### config.mk
export PLATFORM = asap7
export DESIGN_NAME = ipu_intc
export DESIGN_NICKNAME = d
export VERILOG_FILES = /design/src/rtl/ipu_pkg.sv /design/src/rtl/evt_fifo.sv /design/src/rtl/ipu_intc.sv
export SDC_FILE = /design/constraint.sdc
export NUM_CORES = 1
export LEC_CHECK = 0
export BUFFER_PORTS_ARGS = -buffer_cell BUFx2_ASAP7_75t_R
export CAP_MARGIN = 25
export CORE_MARGIN = 1
export CORE_UTILIZATION = 40
export CORNER = TC
export CTS_CLUSTER_DIAMETER = 40
export DETAILED_ROUTE_END_ITERATION = 12
export PLACE_DENSITY = 0.67
export SKIP_CTS_REPAIR_TIMING = 1
export SLEW_MARGIN = 20
export SYNTH_ARGS = -nofsm -noshare
export SYNTH_HDL_FRONTEND = slang
export SYNTH_SLANG_ARGS = --single-unit
### constraint.sdc
# times in ps, capacitances in fF
create_clock -name clk -period 315 [get_ports clk]
set_clock_uncertainty 15 [all_clocks]
set_input_delay 0 -clock clk [delete_from_list [all_inputs] [get_ports clk]]
set_output_delay 0 -clock clk [all_outputs]
set_load 2 [all_outputs]
### src/rtl/ipu_pkg.sv
// Shared definitions for the IPU interrupt requester and the fetch stage.
// Holds the requester state encoding plus constants both sides agree on.
package ipu_pkg;

  typedef enum logic [1:0] {
    IPU_IDLE,
    IPU_REQ,
    IPU_WAIT_ACK,
    IPU_SERVICE
  } ipu_state_e;

  localparam logic [3:0]  RTI_OPCODE = 4'b0011;
  localparam logic [15:0] INT_VEC    = 16'h0005;

  // Lets fetch decode the handler's return instruction the same way everywhere.
  function automatic logic is_rti_opcode(input logic [3:0] opcode);
    return opcode == RTI_OPCODE;
  endfunction

endpackage

### src/rtl/evt_fifo.sv
// Synchronous circular-buffer FIFO for IPU event codes.
// A push that finds the buffer full (with no simultaneous pop) is reported on drop.
module evt_fifo
  import ipu_pkg::*;
#(
  parameter int DEPTH = 4,
  parameter int WIDTH = 4
) (
  input  logic                     clk,
  input  logic                     rst,
  input  logic                     push,
  input  logic                     pop,
  input  logic [WIDTH-1:0]         din,
  output logic [WIDTH-1:0]         dout,
  output logic                     empty,
  output logic [$clog2(DEPTH):0]   count,
  output logic                     drop
);

  localparam int AW      = $clog2(DEPTH);
  localparam int COUNT_W = AW + 1;

  logic [WIDTH-1:0] mem [DEPTH];
  logic [AW-1:0]    wr_ptr;
  logic [AW-1:0]    rd_ptr;
  logic             full;
  logic             do_push;
  logic             do_pop;

  assign full  = (count == COUNT_W'(DEPTH));
  assign empty = (count == '0);
  assign dout  = mem[rd_ptr];

  // A pop frees the head slot in the same cycle, so a full FIFO can still accept.
  assign do_pop  = pop & ~empty;
  assign do_push = push & (~full | do_pop);
  assign drop    = push & full & ~do_pop;

  always_ff @(posedge clk) begin
    if (do_push) begin
      mem[wr_ptr] <= din;
    end
  end

  always_ff @(posedge clk) begin
    if (rst) begin
      wr_ptr <= '0;
      rd_ptr <= '0;
      count  <= '0;
    end else begin
      if (do_push) begin
        wr_ptr <= wr_ptr + 1'b1;
      end
      if (do_pop) begin
        rd_ptr <= rd_ptr + 1'b1;
      end
      case ({do_push, do_pop})
        2'b10:   count <= count + 1'b1;
        2'b01:   count <= count - 1'b1;
        default: count <= count;
      endcase
    end
  end

endmodule

### src/rtl/ipu_intc.sv
// IPU interrupt requester: queues IPU events, pulses ipu_int toward fetch,
// waits for the acknowledge and holds further requests until the handler returns.
module ipu_intc
  import ipu_pkg::*;
#(
  parameter int DEPTH  = 4,
  parameter int CODE_W = 4,
  parameter int ACK_TO = 4
) (
  input  logic                    clk,
  input  logic                    rst,
  input  logic                    evt_valid,
  input  logic [CODE_W-1:0]       evt_code,
  input  logic                    int_block,
  input  logic                    int_ack,
  input  logic                    rti,
  input  logic                    ovf_clr,
  output logic                    ipu_int,
  output logic [15:0]             cur_code,
  output logic                    in_service,
  output logic [$clog2(DEPTH):0]  pending,
  output logic                    ovf
);

  localparam int TMR_W = $clog2(ACK_TO + 1);

  ipu_state_e        state;
  ipu_state_e        next_state;
  logic [TMR_W-1:0]  tmr;
  logic              fifo_pop;
  logic              fifo_empty;
  logic              fifo_drop;
  logic [CODE_W-1:0] head;

  evt_fifo #(
    .DEPTH (DEPTH),
    .WIDTH (CODE_W)
  ) u_fifo (
    .clk   (clk),
    .rst   (rst),
    .push  (evt_valid),
    .pop   (fifo_pop),
    .din   (evt_code),
    .dout  (head),
    .empty (fifo_empty),
    .count (pending),
    .drop  (fifo_drop)
  );

  assign in_service = (state == IPU_SERVICE);

  // The request leaves REQ the same cycle it is presented, so ipu_int cannot repeat back to back.
  always_comb begin
    next_state = state;
    ipu_int    = 1'b0;
    fifo_pop   = 1'b0;
    case (state)
      IPU_IDLE: begin
        if (!fifo_empty) begin
          next_state = IPU_REQ;
        end
      end
      IPU_REQ: begin
        ipu_int = ~int_block;
        if (!int_block) begin
          next_state = IPU_WAIT_ACK;
        end
      end
      IPU_WAIT_ACK: begin
        if (int_ack) begin
          fifo_pop   = 1'b1;
          next_state = IPU_SERVICE;
        end else if (tmr == TMR_W'(ACK_TO - 1)) begin
          next_state = IPU_REQ;
        end
      end
      IPU_SERVICE: begin
        if (rti) begin
          next_state = IPU_IDLE;
        end
      end
      default: next_state = IPU_IDLE;
    endcase
  end

  always_ff @(posedge clk) begin
    if (rst) begin
      state    <= IPU_IDLE;
      tmr      <= '0;
      cur_code <= 16'h0000;
      ovf      <= 1'b0;
    end else begin
      state <= next_state;
      if ((state == IPU_WAIT_ACK) && (next_state == IPU_WAIT_ACK)) begin
        tmr <= tmr + 1'b1;
      end else begin
        tmr <= '0;
      end
      if (fifo_pop) begin
        cur_code <= 16'(head);
      end
      // A drop in the same cycle as a clear must leave the flag set.
      if (fifo_drop) begin
        ovf <= 1'b1;
      end else if (ovf_clr) begin
        ovf <= 1'b0;
      end
    end
  end

endmodule

==> impl_metrics.yaml, run 1 <==
logic_synthesis:
  yosysSeqAreaShare: 0.400
  yosysUniqueCellTypes: 28
  ys_seq_elements: 33
  synth_area_leaders: "DFFHQNx1, NOR2x1, OA211x2, AO21x1, BUFx2"
  synthCells: 199
  synthFlopType: "DFFHQNx1"
  synth-async-reset-ratio: 0
  ys_warn_count: 1
  syn_area_sq_um: 24.1
  synth_top_area_share: 0.400
  syn_avg_cell_area_sq_um: 0.121
  yosys.area.top_type: "DFFHQNx1"
timing:
  max_freq_mhz: 3410
  setup_slack_ps: 21.7
  setup_violations: 0
  hold_slack_ps: -1.72
  rsz0062_at_grt: "false"
  worst-slew-pin-transition_ps: 72.2
  hold_viol_final: 3
  slew_violations: 0
  layout_min_cycle_time_ps: 293
  slew_headroom: 0.774
  fin_crit_sh: 0.931
  finalSetupTns_ps: 0
final_layout:
  fillers: 336
  drive_above_1_share: 0.404
  ff_latch_area_sq_um: 9.62
  mostFrequentLayoutCells: "BUFx2, DFFHQNx1, NOR2x1"
  synthToLayoutAreaGrowth_pct: 20.4
  fin_nets: 260
  diodes: 0
  multi_input_area_sq_um: 11.4
  final_common_cell: "BUFx2"
clock_tree:
  cts_buffers: 5
  cts_root_buf: "BUFx2"
  cts_tree: "done"
  numClockSinks: 33
  clk_pin_slew_ps: 30
  htree_levels: 2
  cts.path.max_buffers: 2
  insertion_delay_ps: 52
placement:
  place_hpwl_um: 278
  portBuffers: 20
  dp_slack_ps: 37.4
  routabilityCongestion: 0.520
setup_path:
  critical_path.top_delay_family: "simple AND/OR/NAND/NOR gates"
  r2r-start: "u_fifo.count[0]"
  cpMaxStageDelayCell: "DFFHQNx1"
  r2r_end: "u_fifo.count[0]"
  r2r_setup_slack_ps: 22
  crit_path_start: "u_fifo.count[0]"
  required_ps: 343
  crit_path_cell_trace: "AND3x1 > OR4x1 > OA211x2 > OR3x1 > AOI21x1 > BUFx2"
  path_buf_inv: 1
  crit_type: "register to register"
  cp.arrival_ps: 322
  path_depth: 6
  critPathCapture: "u_fifo.count[0]"
  worst_setup_path_end_kind: "register"
  start_kind: "register"
  slowest_delay_ps: 79
  reg2reg_depth: 6
  crit_fanout: 6
detailed_routing:
  drt_iter0_drc: 26
  wl_per_cell_um: 1.28
  vias_per_cell: 5.60
  drc_errors: 0
  firstDrtPassIters: 3
  totalWireLength_um: 391
  antenna_left: 0
  vias: 1714
pwr:
  p_per_area_nw_per_um2: 12000
  leakagePower_nw: 24.0
  vdd_drop_max_mv: 2.30
grt:
  track_usage: 0.0506
  grt_pass1_vias: 1461
  gr-total-overflow: 0
  grt_pass1_wl_um: 617
  grt_start_max_net_pins: 19
die:
  dieHeight_um: 9.76
  die_area_sq_um: 95.2
  core-area_sq_um: 58.4
  initial_core_util: 0.413
  rows: 28
  pin_count: 33
  die_w_um: 9.76
status:
  violations: "hold timing"
  status: "finished with violations"
run:
  drv_cap: 0
hold_path:
  hp-class: "primary input to register"
==> flip-flops by register name, summed over array words and instances, names as in the netlist <==
signal	count
u_fifo.mem	16
state	2
tmr	3
cur_code	4
u_fifo.wr_ptr	2
ovf	1
u_fifo.rd_ptr	2
u_fifo.count	3
==> kinds of logic (layout without fill, tap and decap cells) <==
kind of cell,Yosys count,count (layout),synth area share
xor gates and xnor gates,3,3,0.0200
DFF,33,33,0.400
and+or+nand+nor,67,67,0.248
AOI/OAI and AO/OA,47,47,0.204
other,1,12,0.00182
buffers and inverters,48,88,0.127
==> layout make-up <==
type / count / share of cell area
Multi-Input combinational cell: 117 / 0.392
Inverter: 25 / 0.0407
Clock inverter: 1 / 0.00251
Clock buffer: 7 / 0.0191
Tap cell: 56 / 0.0563
Timing Repair Buffer: 55 / 0.140
Sequential cell: 33 / 0.332
Tie cell: 12 / 0.0181
==> Yosys cell counts, types with 3 or more instances <==
| master | instances |
|---|---|
| OA21x2 | 4 |
| NAND2x1 | 13 |
| INVx1 | 21 |
| AND3x1 | 4 |
| AND2x2 | 4 |
| BUFx2 | 17 |
| NOR2x1 | 25 |
| AO21x1 | 17 |
| DFFHQNx1 | 33 |
| BUFx3 | 3 |
| AO21x2 | 3 |
| OR3x1 | 14 |
| OA211x2 | 18 |
==> worst min-delay path by stage <==
stage                           start               end  slack (ps)  cells past startpoint
after floorplan           evt_code[2]  u_fifo.mem[2][2]          -7                      1
after global placement            rst   u_fifo.count[0]          11                      2
after detailed placement          rst   u_fifo.count[0]          11                      2
after CTS                         rst          state[1]         -50                      2
after global routing              rst  u_fifo.rd_ptr[1]           1                      5
final                       int_block          state[1]          -2                      6
==> tightest hold or removal path: cells and delay by family <==
kind	cells	cell delay (ps)
AO/OA/AOI/OAI	1	11
buffers and inverters	3	47
AND/OR/NAND/NOR	2	24
==> stage by stage <==
stage | hold slack [ps] | total power, W | std cells | cell area, sq um | util
5_1_grt | 1.00 | 0.000361 | 306 | 29.0 | 0.497
6_report | -1.72 | 0.000349 | 306 | 29.0 | 0.497
2_1_floorplan | -6.80 | 0.000267 | 210 | 24.6 | -
3_5_place_dp | 10.8 | 0.000274 | 266 | 26.0 | 0.446
3_3_place_gp | 10.8 | 0.000274 | 266 | 26.0 | 0.446
4_1_cts | -49.7 | 0.000338 | 274 | 26.7 | 0.457
==> layer usage <==
layer	part of all wire	track usage	vias up	wire [um]
M6	0	0	0	0
M1	-	-	732	-
M5	0.041	0.0264	0	16
M2	0.42	0.113	893	165
M7	0	0	-	0
M4	0.066	0.0207	22	26
M3	0.47	0.0890	67	182
==> where the power goes <==
part           switching, W   total, W  internal (W)
sequential        0.0000202   0.000186      0.000166
combinational     0.0000392  0.0000949     0.0000557
clock             0.0000420  0.0000683     0.0000263
Note: power is estimated with default switching activity, not from simulation.
==> run 2: changes to the inputs <==
==> constraint.sdc (replaced) <==
# times in ps, capacitances in fF
create_clock -name clk -period 374 [get_ports clk]
set_clock_uncertainty 15 [all_clocks]
set_input_delay 0 -clock clk [delete_from_list [all_inputs] [get_ports clk]]
set_output_delay 0 -clock clk [all_outputs]
set_load 2 [all_outputs]
==> run 2 against run 1 <==
The run now ends clean; combinational power fell by 19%; routed wire length rose by 4.1%; critical path depth did not move; via count fell by 0.41%; power decreased by 12%; first-iteration DRC count is 31% lower.
==> impl_metrics.yaml, run 2 (synthesized netlist as in run 1, its figures left out) <==
setup_path:
  r2r_setup_slack_ps: 80
  cp.arrival_ps: 322
  slowest_delay_ps: 80
  required_ps: 402
  crit_fanout: 6
  cpMaxStageDelayCell: "DFFHQNx1"
  worst_setup_path_end_kind: "register"
  start_kind: "register"
  crit_path_cell_trace: "AND3x1 > OR4x1 > OA211x2 > OR3x1 > AOI21x1 > BUFx2"
  crit_type: "register to register"
die:
  pin_count: 33
  die_area_sq_um: 95.2
  dieHeight_um: 9.76
  rows: 28
  core-area_sq_um: 58.4
  initial_core_util: 0.413
  die_w_um: 9.76
detailed_routing:
  drt_iter0_drc: 18
  wl_m4_um: 36
  vias: 1707
  vias_per_cell: 5.63
  totalWireLength_um: 407
  firstDrtPassIters: 3
  antenna_left: 0
  wl_m3_um: 188
  drc_errors: 0
  wl_per_cell_um: 1.34
  routedLengthm2_um: 162
final_layout:
  mostFrequentLayoutCells: "BUFx2, DFFHQNx1, NOR2x1"
  drive_above_1_share: 0.397
  reg.largest.list: "u_fifo.mem (16), cur_code (4)"
  synthToLayoutAreaGrowth_pct: 20.2
  regMostFlops: "u_fifo.mem"
  final_util: 0.496
  fin_nets: 257
  largest_reg_flops: 16
  final_common_cell: "BUFx2"
  diodes: 0
pwr:
  sequentialPowerShare: 0.515
  clock_power_share: 0.237
  p_sw_w: 0.0000845
  p_int_w: 0.000224
  p_per_area_nw_per_um2: 10600
  swShare: 0.274
  power_frac_comb: 0.248
  vdd_drop_max_mv: 2.05
  leakagePower_nw: 23.9
timing:
  hold_slack_ps: 0.166
  rsz0062_at_grt: "false"
  finalSetupTns_ps: 0
  slew_violations: 0
  worst-slew-pin-transition_ps: 150
  max_freq_mhz: 3400
  slew_headroom: 0.533
  hold_viol_final: 0
  fin_crit_sh: 0.786
  layout_min_cycle_time_ps: 294
  setup_violations: 0
clock_tree:
  cts_buffers: 5
  insertion_delay_ps: 51
  cts_root_buf: "BUFx2"
  cts.path.max_buffers: 2
  numClockSinks: 33
  cts_tree: "done"
  htree_levels: 2
  clk_pin_slew_ps: 31
run:
  drv_cap: 0
grt:
  gr-total-overflow: 0
  grt_start_max_net_pins: 19
  track_usage: 0.0519
  grt_pass1_wl_um: 641
  grt_pass1_vias: 1485
placement:
  routabilityCongestion: 0.508
  portBuffers: 20
  place_hpwl_um: 276
status:
  status: "finished clean"
hold_path:
  hp-class: "primary input to register"
-- run 2: changes by cell type in the layout (fill, tap and decap cells not counted) --
cell / previous run / this run
BUFx10: 0 / 2
BUFx3: 3 / 0
BUFx4f: 1 / 0
INVx3: 3 / 2
-- run 2: area by class of cell --
class                      instances  area (sq um)
timing repair buffer              52          3.79
tap                               56          1.63
inverter                          25          1.18
fill                             326          29.4
sequential                        33          9.62
clock buffer                       8         0.846
tie                               12         0.525
multi-input combinational        117          11.4
-- run 2: worst paths after layout --
| check | startpoint | to | cells past startpoint |
|---|---|---|---|
| worst max-delay path | u_fifo.count[0] | u_fifo.count[0] | 6 |
| worst min-delay path | evt_valid | u_fifo.count[2] | 4 |
| worst max register to register | u_fifo.count[0] | u_fifo.count[0] | 6 |
| worst min register to register | tmr[2] | tmr[2] | 2 |
-- run 2: power by group through the flow --
| stage | Sequential, W | Clock, W | Combinational, W |
|---|---|---|---|
| finish | 0.000159 | 0.0000731 | 0.0000764 |
| global placement | 0.000163 | 0 | 0.0000659 |
| global route | 0.000160 | 0.0000766 | 0.0000813 |
| floorplan | 0.000160 | 0 | 0.0000646 |
| detailed placement | 0.000163 | 0 | 0.0000664 |
| CTS | 0.000159 | 0.0000738 | 0.0000667 |
-- run 2: worst max-delay path, delay by kind of cell (launching register included) --
kind                   cells  cell delay, ps
AO/OA/AOI/OAI              2              59
AND/OR/NAND/NOR            3             112
buffers and inverters      1              20
flip-flops                 1              80
-- run 2: per-stage QoR --
step / area, sq um / total power [W] / setup slack, ps / instances
2_1_floorplan: 24.6 / 0.000225 / 106 / 210
3_3_place_gp: 25.8 / 0.000229 / 99.3 / 263
3_5_place_dp: 25.8 / 0.000230 / 97.7 / 263
4_1_cts: 26.6 / 0.000299 / 98.4 / 271
5_1_grt: 29.0 / 0.000318 / 73.8 / 303
6_report: 29.0 / 0.000308 / 80.1 / 303
-- run 2: per-layer routing --
layer  track usage  vias up  part of all wire
M1               -      726                 -
M2           0.113      887              0.40
M6               0        0                 0
M5          0.0229        0             0.047
M3          0.0942       73              0.46
M4          0.0253       21             0.088
M7               0        -                 0
==> run 3: changes to the inputs <==
--- a/config.mk
+++ b/config.mk
@@ -12,7 +12,7 @@
 export CORNER = TC
 export CTS_CLUSTER_DIAMETER = 40
 export DETAILED_ROUTE_END_ITERATION = 12
-export PLACE_DENSITY = 0.67
+export PLACE_DENSITY = 0.69
 export SKIP_CTS_REPAIR_TIMING = 1
 export SLEW_MARGIN = 20
 export SYNTH_ARGS = -nofsm -noshare
==> constraint.sdc (replaced) <==
# times in ps, capacitances in fF
create_clock -name clk -period 247 [get_ports clk]
set_clock_uncertainty 15 [all_clocks]
set_input_delay 0 -clock clk [delete_from_list [all_inputs] [get_ports clk]]
set_output_delay 0 -clock clk [all_outputs]
set_load 2 [all_outputs]
==> run 3 against run 2 <==
Sequential power increased by 49%; register-to-register slack worse by 79 ps; core utilization up 2.3 points; combinational power is 57% higher; critical path type unchanged; critical endpoint unchanged; largest cell class unchanged.
==> impl_metrics.yaml, run 3 (synthesized netlist as in run 1, its figures left out) <==
timing:
  worst-slew-pin-transition_ps: 68.0
  slew_headroom: 0.788
  layout_min_cycle_time_ps: 246
  finalSetupTns_ps: 0
  setup_violations: 0
  hold_viol_final: 0
  rsz0062_at_grt: "true"
  slew_violations: 0
  fin_crit_sh: 0.996
  max_freq_mhz: 4060
pwr:
  sequentialPowerShare: 0.512
  p_per_area_nw_per_um2: 15300
  vdd_drop_max_mv: 3.04
  leakagePower_nw: 26.9
  p_sw_w: 0.000129
  p_int_w: 0.000334
  swShare: 0.279
  clock_power_share: 0.228
  power_frac_comb: 0.260
placement:
  place_hpwl_um: 293
  routabilityCongestion: 0.507
  portBuffers: 20
setup_path:
  r2r_end: "u_fifo.count[0]"
  cp.arrival_ps: 273
  r2r-start: "u_fifo.count[1]"
  worst_setup_path_end_kind: "register"
  crit_path_start: "u_fifo.count[1]"
  crit_type: "register to register"
  start_kind: "register"
  crit_fanout: 4
  r2r_setup_slack_ps: 1
  required_ps: 274
  reg2reg_depth: 5
final_layout:
  final_common_cell: "BUFx2"
  largest_reg_flops: 16
  mostFrequentLayoutCells: "BUFx2, DFFHQNx1, NOR2x1"
  fin_nets: 270
  fillers: 330
  final_util: 0.519
  reg.largest.list: "u_fifo.mem (16), cur_code (4)"
  drive_above_1_share: 0.431
  multi_input_area_sq_um: 11.5
  ff_latch_area_sq_um: 9.62
  regMostFlops: "u_fifo.mem"
  diodes: 0
  synthToLayoutAreaGrowth_pct: 25.9
hold_path:
  holdPathEnd: "ovf"
  worstHoldPathCells: 6
  hp-class: "primary input to register"
  worstHoldStart: "ovf_clr"
clock_tree:
  clk_pin_slew_ps: 32
  cts_buffers: 5
  insertion_delay_ps: 51
  cts_tree: "done"
  numClockSinks: 33
  htree_levels: 2
  cts_root_buf: "BUFx2"
  cts.path.max_buffers: 2
detailed_routing:
  vias: 1739
  vias_per_cell: 5.50
  totalWireLength_um: 419
  antenna_left: 0
  drc_errors: 0
  firstDrtPassIters: 3
  drt_iter0_drc: 33
  wl_per_cell_um: 1.33
grt:
  gr-total-overflow: 0
  grt_start_max_net_pins: 19
  grt_pass1_wl_um: 664
  track_usage: 0.0540
  grt_pass1_vias: 1572
die:
  core-area_sq_um: 58.4
  die_area_sq_um: 95.2
  initial_core_util: 0.413
  rows: 28
  die_w_um: 9.76
  dieHeight_um: 9.76
  pin_count: 33
status:
  status: "finished clean"
run:
  drv_cap: 0
## run 3: metrics by stage
step                      std cells  setup WS, ps  area (sq um)  total power (W)  hold slack, ps
after CTS                       285         -2.78          27.9         0.000456           -50.3
after global placement          277         0.253          27.1         0.000354            12.1
final                           316         0.985          30.3         0.000463           0.465
after global routing            316         -3.20          30.3         0.000479           -1.11
after detailed placement        277         -2.37          27.1         0.000355            11.7
after floorplan                 210         -16.8          24.8         0.000342           -6.80
## run 3: final cells by class
cell class                 instances  share of cell area
timing repair buffer              65               0.168
tie                               12              0.0173
tap                               56              0.0538
multi-input combinational        117               0.378
clock buffer                       8              0.0264
sequential                        33               0.317
inverter                          25              0.0389
## run 3: worst max path at each step
| stage | end | depth (start not counted) |
|---|---|---|
| final | u_fifo.count[0] | 5 |
| after global routing | u_fifo.count[0] | 5 |
| after global placement | u_fifo.rd_ptr[1] | 6 |
| after CTS | u_fifo.count[0] | 5 |
| after detailed placement | u_fifo.count[0] | 5 |
| after floorplan | u_fifo.count[0] | 5 |
## run 3: critical path, stage by stage (launching register included)
cell and delay (ps):
DFFHQNx1 69, AND3x1 28, OR4x1 39, OA211x2 39
OR3x1 33, AOI21x1 13
## run 3: power groups by stage
stage	Combinational (W)	Clock, W	Sequential [W]
2_1_floorplan	0.0000991	0	0.000243
3_3_place_gp	0.000110	0	0.000244
3_5_place_dp	0.000111	0	0.000244
4_1_cts	0.000111	0.000108	0.000237
5_1_grt	0.000128	0.000112	0.000240
6_report	0.000120	0.000106	0.000237
## run 3: routing by layer
metal,track usage,vias up,routed length (um)
M7,0,-,0
M6,0,0,0
M5,0.0251,0,16
M4,0.0215,23,28
M3,0.102,76,201
M2,0.115,888,172
M1,-,752,-
